<file path="config.mk">
export PLATFORM = asap7
export DESIGN_NAME = bpu_update_ctrl
export DESIGN_NICKNAME = d
export VERILOG_FILES = /design/src/rtl/bpu_pkg.sv /design/src/rtl/bpu_upd_fifo.sv /design/src/rtl/bpu_update_ctrl.sv
export SDC_FILE = /design/constraint.sdc
export NUM_CORES = 1
export LEC_CHECK = 0
export ABC_AREA = 1
export BUFFER_PORTS_ARGS = -buffer_cell BUFx2_ASAP7_75t_R
export CORE_ASPECT_RATIO = 1.1
export CORE_MARGIN = 0.5
export CORE_UTILIZATION = 25
export CORNER = WC
export DETAILED_ROUTE_END_ITERATION = 8
export GPL_TIMING_DRIVEN = 1
export PLACE_DENSITY = 0.45
export SETUP_SLACK_MARGIN = 50.0
export SYNTH_ARGS = -nofsm -noshare
export SYNTH_HDL_FRONTEND = slang
export SYNTH_SLANG_ARGS = --single-unit
</file>
<file path="constraint.sdc">
# times in ps, capacitances in fF
create_clock -name cpu_clk -period 535 [get_ports cpu_clk]
set_input_delay 53.5 -clock cpu_clk [delete_from_list [all_inputs] [get_ports cpu_clk]]
set_output_delay 53.5 -clock cpu_clk [all_outputs]
set_load 0.5 [all_outputs]
</file>
<file path="src/rtl/bpu_pkg.sv">
`default_nettype none
// ============================================================================
// Module   : bpu_pkg
// Brief    : Shared types, counter encodings and helpers for the BPU update path
// Revision : 1.0 - initial release
// ============================================================================
package bpu_pkg;

    localparam int IDX_W_DFLT = 10;
    localparam int TAG_W_DFLT = 8;

    localparam logic [1:0] HIST_SNT = 2'b00;
    localparam logic [1:0] HIST_WNT = 2'b01;
    localparam logic [1:0] HIST_WT  = 2'b10;
    localparam logic [1:0] HIST_ST  = 2'b11;

    typedef struct packed {
        logic [IDX_W_DFLT-1:0] index;
        logic [TAG_W_DFLT-1:0] tag;
        logic                  taken;
        logic [31:0]           target;
        logic                  is_ret;
    } bpu_upd_t;

    typedef enum logic [0:0] {
        SWEEP = 1'b0,
        RUN   = 1'b1
    } bpu_state_e;

    // Both weak states promote straight to strongly-taken on a taken branch.
    function automatic logic [1:0] hist_next(input logic [1:0] hist, input logic taken);
        logic [1:0] nxt;
        nxt = HIST_SNT;
        case (hist)
            HIST_SNT: nxt = taken ? HIST_WNT : HIST_SNT;
            HIST_WNT: nxt = taken ? HIST_ST  : HIST_SNT;
            HIST_WT:  nxt = taken ? HIST_ST  : HIST_SNT;
            HIST_ST:  nxt = taken ? HIST_ST  : HIST_WT;
            default:  nxt = HIST_SNT;
        endcase
        return nxt;
    endfunction

endpackage
`default_nettype wire

</file>
<file path="src/rtl/bpu_upd_fifo.sv">
`default_nettype none
// ============================================================================
// Module   : bpu_upd_fifo
// Brief    : Synchronous in-order FIFO holding pending branch updates
// Revision : 1.0 - initial release
// ============================================================================
module bpu_upd_fifo #(
    parameter int WIDTH = 8,
    parameter int DEPTH = 4,
    localparam int PTR_W = $clog2(DEPTH),
    localparam int CNT_W = PTR_W + 1
) (
    input  logic             i_clk,
    input  logic             i_rst,
    input  logic             i_clear,
    input  logic             i_push,
    input  logic [WIDTH-1:0] i_data,
    input  logic             i_pop,
    output logic [WIDTH-1:0] o_data,
    output logic             o_full,
    output logic             o_empty,
    output logic [CNT_W-1:0] o_count
);
    import bpu_pkg::*;

    logic [WIDTH-1:0] r_mem [DEPTH];
    logic [PTR_W-1:0] r_wr_ptr;
    logic [PTR_W-1:0] r_rd_ptr;
    logic [CNT_W-1:0] r_count;
    logic             w_push;
    logic             w_pop;

    assign o_full  = (r_count == CNT_W'(DEPTH));
    assign o_empty = (r_count == '0);
    assign o_count = r_count;
    assign o_data  = r_mem[r_rd_ptr];
    assign w_push  = i_push && !o_full;
    assign w_pop   = i_pop && !o_empty;

    always_ff @(posedge i_clk) begin
        if (w_push) begin
            r_mem[r_wr_ptr] <= i_data;
        end
    end

    always_ff @(posedge i_clk) begin
        if (i_rst || i_clear) begin
            r_wr_ptr <= '0;
            r_rd_ptr <= '0;
            r_count  <= '0;
        end else begin
            if (w_push) begin
                r_wr_ptr <= r_wr_ptr + PTR_W'(1);
            end
            if (w_pop) begin
                r_rd_ptr <= r_rd_ptr + PTR_W'(1);
            end
            if (w_push && !w_pop) begin
                r_count <= r_count + CNT_W'(1);
            end else if (!w_push && w_pop) begin
                r_count <= r_count - CNT_W'(1);
            end
        end
    end

endmodule
`default_nettype wire

</file>
<file path="src/rtl/bpu_update_ctrl.sv">
`default_nettype none
// ============================================================================
// Module   : bpu_update_ctrl
// Brief    : Owns the BHT/BTB write port: invalidate sweep plus queued RMW updates
// Revision : 1.0 - initial release
// ============================================================================
module bpu_update_ctrl
    import bpu_pkg::*;
#(
    parameter int IDX_W      = IDX_W_DFLT,
    parameter int TAG_W      = TAG_W_DFLT,
    parameter int FIFO_DEPTH = 4,
    localparam int CNT_W     = $clog2(FIFO_DEPTH) + 1
) (
    input  logic             cpu_clk,
    input  logic             cpu_rst,
    input  logic             upd_valid,
    output logic             upd_ready,
    input  logic [IDX_W-1:0] upd_index,
    input  logic [TAG_W-1:0] upd_tag,
    input  logic             upd_taken,
    input  logic [31:0]      upd_target,
    input  logic             upd_is_ret,
    input  logic             flush_all,
    output logic [IDX_W-1:0] tbl_rd_index,
    input  logic             tbl_rd_valid,
    input  logic [TAG_W-1:0] tbl_rd_tag,
    input  logic [1:0]       tbl_rd_hist,
    output logic             tbl_we,
    output logic [IDX_W-1:0] tbl_wr_index,
    output logic             tbl_wr_valid,
    output logic [TAG_W-1:0] tbl_wr_tag,
    output logic [1:0]       tbl_wr_hist,
    output logic             tbl_wr_target_en,
    output logic [31:0]      tbl_wr_target,
    output logic             tbl_wr_is_ret,
    output logic             busy,
    output logic [CNT_W-1:0] fifo_cnt
);

    typedef struct packed {
        logic [IDX_W-1:0] index;
        logic [TAG_W-1:0] tag;
        logic             taken;
        logic [31:0]      target;
        logic             is_ret;
    } upd_t;

    localparam logic [IDX_W-1:0] c_SWP_LAST = '1;

    bpu_state_e       r_state;
    logic [IDX_W-1:0] r_swp;
    upd_t             w_in;
    upd_t             w_head;
    logic             w_full;
    logic             w_empty;
    logic             w_pop;
    logic             w_hit;

    assign w_in      = '{index: upd_index, tag: upd_tag, taken: upd_taken,
                         target: upd_target, is_ret: upd_is_ret};
    assign upd_ready = !w_full;
    assign busy      = (r_state == SWEEP);
    assign w_pop     = (r_state == RUN) && !w_empty;
    assign tbl_rd_index = w_head.index;
    assign w_hit     = tbl_rd_valid && (tbl_rd_tag == w_head.tag);

    bpu_upd_fifo #(
        .WIDTH ($bits(upd_t)),
        .DEPTH (FIFO_DEPTH)
    ) u_fifo (
        .i_clk   (cpu_clk),
        .i_rst   (cpu_rst),
        .i_clear (flush_all),
        .i_push  (upd_valid),
        .i_data  (w_in),
        .i_pop   (w_pop),
        .o_data  (w_head),
        .o_full  (w_full),
        .o_empty (w_empty),
        .o_count (fifo_cnt)
    );

    always_ff @(posedge cpu_clk) begin
        if (cpu_rst || flush_all) begin
            r_state <= SWEEP;
            r_swp   <= '0;
        end else if (r_state == SWEEP) begin
            r_swp <= r_swp + IDX_W'(1);
            if (r_swp == c_SWP_LAST) begin
                r_state <= RUN;
            end
        end
    end

    always_comb begin
        tbl_we           = 1'b0;
        tbl_wr_index     = r_swp;
        tbl_wr_valid     = 1'b0;
        tbl_wr_tag       = '0;
        tbl_wr_hist      = HIST_WT;
        tbl_wr_target_en = 1'b0;
        tbl_wr_target    = w_head.target;
        tbl_wr_is_ret    = 1'b0;
        case (r_state)
            SWEEP: tbl_we = 1'b1;
            RUN: begin
                if (!w_empty) begin
                    tbl_wr_index  = w_head.index;
                    tbl_wr_valid  = 1'b1;
                    tbl_wr_tag    = w_head.tag;
                    tbl_wr_is_ret = w_head.is_ret;
                    if (w_hit) begin
                        tbl_we           = 1'b1;
                        tbl_wr_hist      = hist_next(tbl_rd_hist, w_head.taken);
                        tbl_wr_target_en = w_head.taken;
                    end else if (w_head.taken) begin
                        tbl_we           = 1'b1;
                        tbl_wr_target_en = 1'b1;
                    end
                end
            end
            default: tbl_we = 1'b0;
        endcase
        // A flushed head must not reach the table, and reset never writes.
        if (cpu_rst || flush_all) begin
            tbl_we = 1'b0;
        end
    end

endmodule
`default_nettype wire

</file>
* Word level (Yosys, flattened, before mapping)
Memory sizes are Yosys's and may differ from the RTL's. A register that Yosys moved wholly into a read port is not among the register bits. Index checks and enable logic that the tools add are counted.
Storage, ports and cells: output and inout port bits 71, register bits 18, RAM bits 208, memories kept 1, word-level logic and storage cells 64, input port bits 67
Operators by class: add/sub/neg operators 5, equal/unequal tests 6, mux-type cells 31, reductions and logical operators 15, bitwise logic cells 1
Memories:
- u_fifo.r_mem | depth 4, bits a word 52, read ports 1, clocked after Yosys merged registers in 1, write ports 1, RTL line bpu_upd_fifo.sv:26 | logic [WIDTH-1:0] r_mem [DEPTH];
Operators with widths (count):
- $mux W10 | 2
- $mux W1 | 17
- $mux W8 | 2
- $mux W2 | 6
- $add A10 B1 Y10 const B | 1
- $eq A10 B10 Y1 const B | 1
- $eq A8 B8 Y1 | 1
- $logic_and A1 B1 Y1 | 6
- $mux W3 | 2
- $pmux W2 S3 | 1
- $add A2 B1 Y2 const B | 2
- $eq A2 B2 Y1 const B | 2
- $logic_not A1 Y1 | 4
- $add A3 B1 Y3 const B | 1
- $eq A3 B3 Y1 const B | 1
- $logic_not A3 Y1 | 1
- $sub A3 B1 Y3 const B | 1
- $eq A2 B1 Y1 const B | 1
- $logic_not A2 Y1 | 1
- $pmux W1 S2 | 1
- $reduce_bool A2 Y1 | 1
- $reduce_or A2 Y1 | 1
- $logic_or A1 B1 Y1 | 1
- $not A1 Y1 | 1

* Longest topological paths before layout
Gate-level depths: netlist of the first run.
word-level depth 7, depth in mapped cells 11, mapped depth without buffers 10

* Modules after synthesis
Synthesis of the first run repeated with hierarchy kept, for this count alone.
Second synthesis, totals: cells, all modules 1161, area, all modules 152.186 µm²
By module, submodules not included:
- bpu_upd_fifo | times used 1, cells each 1023, area an instance 136.265 µm², sequential area each 63.277 µm²
- bpu_update_ctrl | times used 1, cells each 138, area an instance 15.921 µm², sequential area each 3.208 µm²

* Worst setup path before layout of the first run
OpenSTA, ideal clock, no wires.
path type register -> output, start register r_state, end output tbl_wr_tag[1], slack 102.3 ps, arrival 379.2 ps, cell stages (with the launch flop) 7, path buffers 2, data required time 481.5 ps, cells stage by stage DFFHQNx1 -> INVx1 -> NAND2x1 -> INVx1 -> BUFx3 -> BUFx2 -> AND2x2
On the way: cells in the longest elaborated chain, start to end 1
RTL lines:
- from (decl) | RTL line bpu_update_ctrl.sv:51 | bpu_state_e r_state;
- from (signal assigned) | RTL line bpu_update_ctrl.sv:86 | r_state <= SWEEP;
- from (signal assigned) | RTL line bpu_update_ctrl.sv:91 | r_state <= RUN;
- $mux W8 | RTL line bpu_update_ctrl.sv:105 | case (r_state)
- to (decl) | RTL line bpu_update_ctrl.sv:32 | output logic [TAG_W-1:0] tbl_wr_tag,
Every way passes these cells.

==> results.md, run 1 <==
- The flow ran to the end, but the final reports show violations.
- The final reports fail on negative setup slack.
- Relative to the synthesized area, the layout overhead comes to 23.2%.
- The count of inserted antenna diode cells is 0.
- The global-route congestion overflow total is 0.
- Setup repair after global routing could not meet its margin everywhere.
- The storage element area is 66.6 um2.
- After clock tree synthesis, the clock-pin slew on the worst setup and hold paths is 23 ps.
- In this run the critical register-to-register path is captured at u_fifo.r_mem[1][46]$_DFFE_PP_.
- The multi-input gate area in the final layout is 80.8 um2.
- The floorplan step set the die height to 27.4 um.
- After floorplanning, the core was divided into 97 placement rows.
- STA classifies the critical path endpoint as a primary output.
- The first global-routing pass estimated 5.76 mm of wire.
- The port buffer count is 137.
- The tree is rooted in a BUFx8_ASAP7_75t_R.
- The routed length per placed instance is 2.27 um.
- The maximum number of pins on one net before global-route repair is 51.
- In this run the static leakage power is 2580 nW.
- The cell area after placement is 169 um2.
- The synthesized netlist occupies a cell area of 158 um2.
- The max-slew violation count is 0.
- The number of warnings reported in the yosys synthesis log is 1.
- The register-to-register path setup slack is 72 ps.
- The clock skew is 11.9 ps.
- The count of nets left with antenna violations once routing finished came out at 0.
- The worst supply voltage drop on vdd is 1.91 mV.
- At the end of routability-driven placement, the weighted congestion stood at 0.516.
- The number of endpoints with negative hold slack in the final report is 0.
- The number of global-route vias before repair is 10500.
- The clock sink count is 228.
- The count of vias placed by the detailed router is 11200.
- Using the TritonRoute via totals, the vias-per-cell ratio works out to 6.52.
- The worst hold path begins at flush_all.
- The clock passes through at most 3 buffers.
- STA puts the critical path data arrival time at 552 ps.
- The half-perimeter wire length of the detailed placement result is 2.35 mm.
- The worst hold path terminates at u_fifo.o_count[1]$_SDFFE_PP0P_.
- The slew at the pin closest to its max-slew limit is 169 ps.
- The library cell with the highest instance count after synthesis is AO21x1_ASAP7_75t_R.
- The top-area cell type share of the netlist area is 42.0%.
- The largest incremental delay on the critical path is 113 ps.
- The DRC marker count from the first detailed-route iteration is 166.
- The type of the worst setup path is reg2out.
- After synthesis, the most frequently instantiated cells are 384 x AO21x1_ASAP7_75t_R, 264 x NOR2x1_ASAP7_75t_R, 228 x DFFHQNx1_ASAP7_75t_R.
- The global router's overall resource usage is 6.61%.
- Wires add up to 3.89 mm.
- The number of nets in the synthesized netlist is 1315.
- Once layout is complete, the cells apart from fillers number 1716.
- The chip width is 25.0 um.
- The logic depth of the worst register-to-register path is 8.
- The critical path goes through BUFx6f > BUFx12f > OR2x2 > AOI21x1 > OR2x2 > XOR2x2 > NAND3x1 > INVx1 > NAND3x1 > BUFx3.
- The most used flip-flop cell after synthesis is DFFHQNx1_ASAP7_75t_R.
- The fill cell total of the finished layout is 2961.
- Based on the critical path, the design can be clocked at up to 1.65 GHz.
- The startpoint identified for the worst register-to-register timing path is u_fifo.o_count[2]$_SDFFE_PP0P_.
- The final number of setup-violating endpoints is 57.
- The type of element launching the critical path is a flip-flop.
- The core area is 627 um2.
- The synthesized netlist cell count is 1248.
- The netlist uses 30 different library cells.
- TritonCTS built the clock tree.
- The kind of cell adding the most delay to the critical path is simple AND/OR/NAND/NOR gates.
- Before CTS, the worst setup slack after placement is 23.8 ps.
- After detailed placement, the design holds a cell count of 1532.
- CTS built an H-tree with a depth of 1.
- The final clock period utilization by the worst path is 113%.
- Counting the buffers created by CTS gives 16.
- The power density over cell area is 5950 nW/um2.
- The sequential cell area fraction in the yosys report is 42.0%.
- The first detailed-routing pass took 4 iterations.
- The cell type with the largest total area after synthesis is DFFHQNx1_ASAP7_75t_R.
- The time the worst path needs with I/O delays and setup is 606 ps.
- The floorplan step defined a die boundary enclosing 684 um2.
- The tool flagged a number of max-cap violations equal to 0.
- For this design, the slowest cell found on the critical path is DFFHQNx3_ASAP7_75t_R.
- The synthesized design contains 228 register bits.
- Of all nets on the critical path, the largest fanout is 8.
- The latest clock arrival within the worst-skew pair is 122 ps.
- The total DRC errors in the routed layout is 0.
- Cells with a size suffix above 1 make up 28.6% of the layout.
- At the end of the flow, the number of nets in the layout was 1579.
- The worst pin sits at a relative slew slack of 47.1%.
- The tightest min-delay check is of the in2reg type.
- 138 I/O pins were placed.
- The mean post-synth cell area is 0.127 um2.
- The starting density of the core is 25.3%.
- The count of buffer and inverter cells on the critical path is 4.
- At the worst endpoint, the required time is 482 ps.
- The post-synthesis async set-or-reset flop share is 0%.
- The cell depth of the worst min-delay path is 4.
- The final setup slack of the worst path is -70.8 ps.
- The finished cells cover 195 um2.
- By area the synthesized netlist is led by DFFHQNx1_ASAP7_75t_R 42%, AO21x1_ASAP7_75t_R 21%, NOR2x1_ASAP7_75t_R 15%.
timing repair:
item,4_1_cts,5_1_grt
resized for setup,92,69
setup buffers,13,18
setup endpoints to repair,66,120
gates cloned,9,5
hold buffers,111,0
pin swaps,35,23
endpoints found under the hold margin,209,0
report_power, final:
group          total [mW]  internal, mW  switching [mW]  leakage [nW]
Clock               0.379         0.228           0.151           162
Sequential          0.563         0.512          0.0503           712
Combinational       0.218         0.131          0.0857          1700
Total                1.16         0.871           0.287          2580
cell families (layout without fill, tap and decap cells):
kind of cell | Yosys count | in the layout | share of synthesized area, %
xor gates and xnor gates | 1 | 1 | 0.101
DFF | 228 | 228 | 42.0
adders and majority gates | 1 | 1 | 0.0829
buffers and inverters | 143 | 417 | 7.16
AOI/OAI and AO/OA | 465 | 465 | 27.0
and+or+nand+nor | 410 | 410 | 23.6
worst reg2reg max path, delay by kind of cell (launching register included):
family | cells | stage delay [ps]
compound gates | 1 | 36
buf+inv | 2 | 118
flops | 1 | 112
simple gates | 5 | 187
cell type report:
class	count	area share [%]
well taps	194	2.90
repair buffers	330	16.0
repair inverters	2	0.112
clock buffers	26	3.75
multi-input cells	877	41.5
clock inverters	2	0.217
flip-flops and latches	228	34.2
inverters	57	1.44
registers in the layout (all words and copies together), names as in the netlist, named ones only:
name             cells
u_fifo.r_wr_ptr      2
u_fifo.r_rd_ptr      2
u_fifo.o_count       3
u_fifo.r_mem       208
r_swp               10
r_state              1
cells in the final DEF (no fill, tap or decap), types with 5 or more instances in the layout:
cell,instances
AND2x2_ASAP7_75t_R,18
AND3x1_ASAP7_75t_R,10
AO21x1_ASAP7_75t_R,384
AO21x2_ASAP7_75t_R,8
AOI21x1_ASAP7_75t_R,22
BUFx12f_ASAP7_75t_R,19
BUFx16f_ASAP7_75t_R,16
BUFx2_ASAP7_75t_R,233
BUFx3_ASAP7_75t_R,45
BUFx4f_ASAP7_75t_R,6
BUFx6f_ASAP7_75t_R,28
DFFHQNx1_ASAP7_75t_R,225
INVx1_ASAP7_75t_R,51
NAND2x1_ASAP7_75t_R,82
NAND2x2_ASAP7_75t_R,5
NAND3x1_ASAP7_75t_R,6
NOR2x1_ASAP7_75t_R,261
NOR2x2_ASAP7_75t_R,7
NOR3x1_ASAP7_75t_R,6
OA21x2_ASAP7_75t_R,12
OAI21x1_ASAP7_75t_R,37
OR2x2_ASAP7_75t_R,9
worst max-delay path by stage:
stage	cells after the start	endpoint	slack [ps]	startpoint
final	10	tbl_wr_hist[1]	-71	flip-flop
after global routing	11	tbl_wr_hist[1]	-100	flip-flop
after CTS	10	tbl_wr_hist[1]	-81	flip-flop
after detailed placement	10	tbl_wr_hist[1]	24	flip-flop
after global placement	10	tbl_wr_hist[0]	25	flip-flop
after floorplan	6	tbl_wr_tag[1]	102	r_state$_SDFF_PP0_
routing by layer:
layer / track usage [%] / wire length [um] / vias up
M1: - / - / 4632
M2: 17.0 / 1810 / 6106
M3: 12.8 / 1780 / 367
M4: 1.35 / 227 / 81
M5: 1.06 / 71 / 0
M6: 0 / 0 / 0
M7: 0 / 0 / -
through the flow:
| step | hold slack (ps) | TNS, ps | total power, mW | utilization [%] |
|---|---|---|---|---|
| 6_report | 8.77 | -2458 | 1.16 | 31.1 |
| 5_1_grt | 7.72 | -3900 | 1.20 | 31.1 |
| 4_1_cts | 7.48 | -1883 | 1.17 | 30.4 |
| 3_5_place_dp | 79.5 | 0 | 0.778 | 27.0 |
| 3_3_place_gp | 77.9 | 0 | 0.778 | 27.0 |
| 2_1_floorplan | 66.2 | 0 | 0.739 | - |
Note: power is estimated with default switching activity, not from simulation.
==> run 2, diff against run 1 <==
- ABC_AREA: 1 -> 0
- CELL_PAD_IN_SITES_DETAIL_PLACEMENT: default -> 2
- CELL_PAD_IN_SITES_GLOBAL_PLACEMENT: default -> 2
- MAX_ROUTING_LAYER: default -> M5
- PLACE_DENSITY: 0.45 -> 0.6
==> results.md, run 2 <==
- The leading cell type in the layout, fill and taps excluded is BUFx2_ASAP7_75t_R.
- Of the synthesized area, sequential elements account for 43.9%.
- The type of element launching the critical path is a flip-flop.
- The run finished, with violations left.
- The fill cell total of the finished layout is 3255.
- In this run the tool buffered the top-level ports with 137 buffer cells.
- Clock tree synthesis selected as its root buffer the cell BUFx8_ASAP7_75t_R.
- In the routed design, unresolved DRC markers number 0.
- The count of nets left with antenna violations once routing finished came out at 0.
- By area the synthesized netlist is led by DFFHQNx1_ASAP7_75t_R 44%, AO21x1_ASAP7_75t_R 15%, NOR2x1_ASAP7_75t_R 12%.
- The top-level port count is 138.
- The type of the tightest min-delay check is in2reg.
- The max-slew violation count is 0.
- The latest clock arrival within the worst-skew pair is 120 ps.
- The level count of the clock H-tree is 1.
- STA puts the critical path data required time at 482 ps.
- Counting I/O delays and the setup requirement, the final critical path takes 619 ps.
- The placer congestion estimate is 0.548.
- The count of cell types in the netlist is 30.
- The number of warnings reported in the yosys synthesis log is 1.
- The most common cell type on the critical path is OA211x2_ASAP7_75t_R.
- The clock-pin transition on the worst setup and hold timing paths is 22 ps.
- Setup repair after global routing could not meet its margin everywhere.
- For this design, the slowest cell found on the critical path is DFFHQNx3_ASAP7_75t_R.
- AO21x1_ASAP7_75t_R is the most common cell in the netlist.
- No sink is reached through more buffers than the 3 on the longest clock path.
- The row count is 95.
- The total routed wirelength is 3.63 mm.
- The total clock buffers created by CTS is 16.
- The number of nets handed over by synthesis was 1254.
- The number of endpoints with negative hold slack in the final report was 0.
- The repair_antennas step left the layout with diodes totalling 0.
- The global routing M3 resource utilization is 13.8%.
- The synthesis-to-finish area growth is 19.0%.
- The die span in y is 26.8 um.
- In this run the most used layer during global routing was M2.
- The most used flip-flop cell after synthesis is DFFHQNx1_ASAP7_75t_R.
- Synthesis produced a netlist whose cell count is 1187.
- The final layout net count is 1472.
- The final reports fail on negative setup slack.
- The HPWL after detailed placement is 2.31 mm.
- Max-cap violations in this run came to 0.
- Before antenna repair, the detailed router went through 4 iterations.
- Entering global routing, the biggest net connects 63 pins.
- After detailed routing, the average wire length per cell comes to 2.26 um.
- The type of the worst setup path is reg2out.
- Final hold analysis gives a worst-case slack of 16.3 ps.
- The cell type with the largest total area after synthesis is DFFHQNx1_ASAP7_75t_R.
- The final number of setup-violating endpoints is 41.
- The headroom to the max-slew limit is 44.9%.
- The flip-flop count of the largest register after layout is 208.
- The DRC marker count from the first detailed-route iteration is 168.
- The worst path arrival time is 566 ps.
- The post-synthesis async set-or-reset flop share is 0%.
- The global-route congestion overflow total is 0.
- For this block, wires on M2 add up to 1.64 mm.
- For the pin with the worst max-slew slack, the measured transition is 176 ps.
- The die covers 655 um2.
- Once the floorplan was initialized, standard cells occupied 25.2% of the core.
- The clock drives 228 sinks.
- The largest fanout on the critical path is 20.
- The global router's overall resource usage is 8.67%.
- The register with the most flip-flops in the final layout is u_fifo.r_mem.
- The routing usage on M4 is 1.08%.
- The count of vias placed by the detailed router is 10600.
- The standby leakage power is 2300 nW.
- The total negative slack is -1103 ps.
- The largest incremental delay on the critical path is 115 ps.
- The commonest cells after synthesis are 256 x AO21x1_ASAP7_75t_R, 228 x DFFHQNx1_ASAP7_75t_R, 211 x NOR2x1_ASAP7_75t_R.
- The global-route wire length before repair is 5.60 mm.
- The clock skew is 10.2 ps.
- Walking the worst path, the cells encountered are BUFx6f > OA211x2 > OR3x1 > OA211x2 > AND5x2 > OA21x2 > BUFx2.
- The top cell types in the final layout, fill and taps aside, are 263 x BUFx2_ASAP7_75t_R, 254 x AO21x1_ASAP7_75t_R, 225 x DFFHQNx1_ASAP7_75t_R.
- The TritonCTS clock tree is built.
- STA classifies the critical path endpoint as a primary output.
- The cell area after synthesis is 151 um2.
- The power density over cell area is 6220 nW/um2.
- Summed over its instances, the top area cell type makes up 43.9% of the synthesized netlist area.
- Cells with a size suffix above 1 make up 34.4% of the layout.
- A synthesized cell averages 0.127 um2.
- In the post-route analysis, the smallest setup slack over all paths is -84.4 ps.
- The number of global-route vias before repair is 10800.
- Measured along the x axis, the die boundary spans 24.5 um.
- Synthesis inferred 228 register bits.
- The achievable clock frequency is 1.61 GHz.
- Dividing the final minimum period by the clock period gives 116%.
- The M4 wire length is 138 um.
- Summed over all nets, wire length on M3 after detailed routing comes to 1.76 mm.
- The core area is 600 um2.
- Global routing used 15.9% of the available M2 tracks.
- The vias per cell is 6.58.
- IR analysis of the VDD net gives a maximum drop of 1.94 mV.
## run 2: changes by cell type after synthesis, sizes merged, moves of 18 or more
cell	change
AO21	-136
OA211	+62
NOR2	-57
OR2	+36
INV	+21
AOI21	-18
## run 2: through the flow
stage / area [um2] / total power, mW / util, % / cells / setup slack (ps)
6_report: 180 / 1.12 / 30.0 / 1604 / -84.4
5_1_grt: 180 / 1.16 / 30.0 / 1604 / -103
4_1_cts: 179 / 1.13 / 29.9 / 1599 / -91.1
3_5_place_dp: 163 / 0.784 / 27.2 / 1456 / 28.1
3_3_place_gp: 163 / 0.781 / 27.2 / 1456 / 28.9
2_1_floorplan: 151 / 0.744 / - / 1187 / 68.3
## run 2: worst max-delay path: cells and delay by family (launching register included)
kind	cells	cell delay, ps
AOI/OAI and AO/OA	3	158
DFF	1	115
and+or+nand+nor	2	89
buffers and inverters	2	79
## run 2: final cells by class
class,instances,area (um2),area share [%]
clock buffer,25,6.31,3.51
clock inverter,2,0.146,0.0810
inverter,78,3.65,2.02
multi-input combinational,793,74.4,41.3
sequential,228,66.5,37.0
tap,190,5.54,3.08
timing repair buffer,288,23.4,13.0
## run 2: path summary, 6_finish.rpt
| check | cells after the start | start | endpoint | slack [ps] |
|---|---|---|---|---|
| hold reg to reg | 2 | u_fifo.r_mem[0][5]$_DFFE_PP_ | u_fifo.r_mem[0][5]$_DFFE_PP_ | 101 |
| setup / recovery | 7 | flip-flop | tbl_we | -84 |
| setup reg to reg | 8 | u_fifo.o_count[1]$_SDFFE_PP0P_ | u_fifo.r_mem[0][48]$_DFFE_PP_ | 74 |
| hold / removal | 5 | upd_target[4] | u_fifo.r_mem[0][5]$_DFFE_PP_ | 16 |
## run 2: kinds of logic after synthesis
kind of cell | Yosys count | synth area share [%]
compound gates | 398 | 25.5
xor+xnor | 8 | 0.848
simple gates | 386 | 22.7
flops | 228 | 43.9
fa+ha+maj | 1 | 0.0867
buf+inv | 166 | 6.88
## run 2: per-layer routing
metal | part of all wire, % | vias to the layer above
M2 | 45 | 5834
M4 | 3.8 | 99
M3 | 49 | 276
M1 | - | 4347
M7 | 0 | -
M6 | 0 | 0
M5 | 2.4 | 0
## run 2: what timing repair did
action                                  CTS  global route
gates cloned                              1             0
endpoints found under the hold margin   208             7
setup buffers                             9             3
endpoints found under the setup margin   81            90
pin swaps                                 1            15
hold buffers                            106             2
resized for setup                        31            16
## run 2: where the power goes
| part | internal [mW] | switching (mW) | total [mW] |
|---|---|---|---|
| Clock | 0.192 | 0.145 | 0.338 |
| Sequential | 0.519 | 0.0542 | 0.574 |
| Combinational | 0.129 | 0.0776 | 0.208 |
==> run 3, diff against run 2 <==
- clock period: 535 -> 720 ps (I/O delays scaled with it)
==> results.md, run 3 (same netlist as run 2, synthesis figures left out) <==
- The port buffer count is 137.
- The register with the most flip-flops in the layout has 208 of them.
- The total clock buffers created by CTS is 15.
- The clock skew is 11.1 ps.
- The worst setup path is of the reg2out kind.
- After detailed routing, the total wire length is 3.51 mm.
- The level count of the clock H-tree is 1.
- Counting flops per register, the top entry is u_fifo.r_mem.
- The routed layout has 10200 vias.
- In the routed design, unresolved DRC markers number 0.
- The worst setup path is launched from a flip-flop.
- 138 I/O pins were placed.
- The clock sink count is 228.
- The first global-routing pass estimated 5.47 mm of wire.
- The standby leakage power is 2130 nW.
- The number of endpoints with negative hold slack in the final report was 0.
- The TritonCTS clock tree is built.
- Setup violations remaining at the end of the flow were counted as 0.
- Global routing finished with a remaining overflow of 0.
- The slew at the pin closest to its max-slew limit is 282 ps.
- The DRC marker count from the first detailed-route iteration is 216.
- The leading cell type in the layout, fill and taps excluded is AO21x1_ASAP7_75t_R.
- The count of inserted antenna diode cells is 0.
- The total negative slack is 0 ps.
- The area growth from synthesis to layout is 14.3%.
- The clock-pin transition on the worst setup and hold timing paths is 23 ps.
- The worst-case setup slack after placement is 105 ps.
- The detailed-routing iteration count for the pre-antenna-repair pass is 4.
- Setup repair after global routing could not meet its margin everywhere.
- The clock passes through at most 3 buffers.
- The worst path arrival time is 588 ps.
- Counting I/O delays and the setup requirement, the final critical path takes 660 ps.
- In the final layout, the share of cells above drive strength 1 is 30.5%.
- The routed length per placed instance is 2.30 um.
- The start of the worst register-to-register path is u_fifo.o_count[0]$_SDFFE_PP0P_.
- After layout, the worst path uses 91.6% of the clock period.
- The global router's overall resource usage is 8.42%.
- Dividing the detail-routed via count by the number of cells gives 6.66.
- From bottom edge to top edge, the die measures 26.8 um.
- The library cells used most frequently in the layout, excluding fill and tap cells, are 256 x AO21x1_ASAP7_75t_R, 226 x DFFHQNx1_ASAP7_75t_R, 211 x NOR2x1_ASAP7_75t_R.
- The placer congestion estimate is 0.549.
- The launch instance of the worst min-delay path is upd_target[23].
- The final setup slack of the worst path is 60.3 ps.
- Row generation in the floorplan step produced 95 rows.
- The tightest min-delay check is of the in2reg type.
- The number of global-route vias before repair is 10400.
- The headroom to the max-slew limit is 11.9%.
- The run finished with clean final reports.
- Max-cap violations in this run came to 0.
- The chip width is 24.5 um.
- At the later pin of the worst-skew pair, clock insertion delay measures 118 ps.
- The final worst hold slack is 19.2 ps.
- Measured on the finished design, the core utilization comes to 28.8%.
- Entering global routing, the biggest net connects 69 pins.
- The overall die area is 655 um2.
- For this design the ratio of total power to cell area is 4680 nW/um2.
- IR analysis of the VDD net gives a maximum drop of 1.49 mV.
- The max-slew violation count is 0.
- The cell at the root of the clock tree is BUFx8_ASAP7_75t_R.
- The core area is 600 um2.
- For this configuration, the core starts out at a cell density of 25.2%.
- For this run, the top clock speed supported by timing is 1.52 GHz.
- The type of element capturing the critical path is a primary output.
- In this run the worst path has a maximum fanout of 10.
- The detail route stage leaves a number of antenna-violating nets equal to 0.
- For this run, the post-layout net count is 1399.
- At the worst endpoint, the required time is 648 ps.
- The half-perimeter wire length of the detailed placement result is 2.30 mm.
-- run 3: cell types whose count changed in the layout (fill, tap and decap cells not counted), sizes merged --
cell,change
INV,-1
BUF,-75
-- run 3: layout make-up --
class | instances | area (um2)
tap | 190 | 5.54
multi-input combinational | 793 | 74.6
sequential | 228 | 66.5
inverter | 78 | 3.57
clock buffer | 22 | 5.60
clock inverter | 1 | 0.102
fill | 3169 | 427
timing repair buffer | 216 | 17.1
-- run 3: layer usage --
layer	GRT usage (%)	routed length, um	vias up
M1	-	-	4198
M6	-	0	0
M3	13.4	1690	233
M5	1.58	102	0
M2	15.3	1580	5639
M7	-	0	-
M4	1.21	148	102
-- run 3: final timing paths --
kind,slack (ps),cells after the start,to
worst min-delay path,19,3,u_fifo.r_mem[2][24]$_DFFE_PP_
worst max-delay path,60,8,tbl_we
worst max register to register,166,7,u_fifo.r_mem[0][49]$_DFFE_PP_
worst min register to register,101,2,u_fifo.r_mem[0][5]$_DFFE_PP_
-- run 3: through the flow --
step                      total power, mW  cells  cell area, um2
final                               0.809   1528             173
after global placement              0.581   1447             162
after floorplan                     0.553   1187             151
after global routing                0.839   1528             173
after CTS                           0.817   1526             172
after detailed placement            0.583   1447             162
-- run 3: report_power, final --
group | internal [mW] | switching [mW] | total, mW | leakage [nW]
clock | 0.126 | 0.105 | 0.232 | 120
sequential | 0.385 | 0.0410 | 0.427 | 712
combinational | 0.0927 | 0.0560 | 0.150 | 1300
-- run 3: timing repair --
action                     CTS  global route
setup buffers                4             1
hold endpoints to repair   207             0
gates resized for setup      6            13
hold buffers                52             0
setup endpoints to repair   47             4
cloned                       0             1
pin swaps                    0             6
-- run 3: worst max-delay path, cell delays in order, from the launching register on --
cell	delay, ps
DFFHQNx3_ASAP7_75t_R	131
BUFx12f_ASAP7_75t_R	46
NAND2x1_ASAP7_75t_R	14
OA211x2_ASAP7_75t_R	59
OR3x1_ASAP7_75t_R	46
OA211x2_ASAP7_75t_R	58
AND5x2_ASAP7_75t_R	47
OA21x2_ASAP7_75t_R	37
BUFx3_ASAP7_75t_R	27
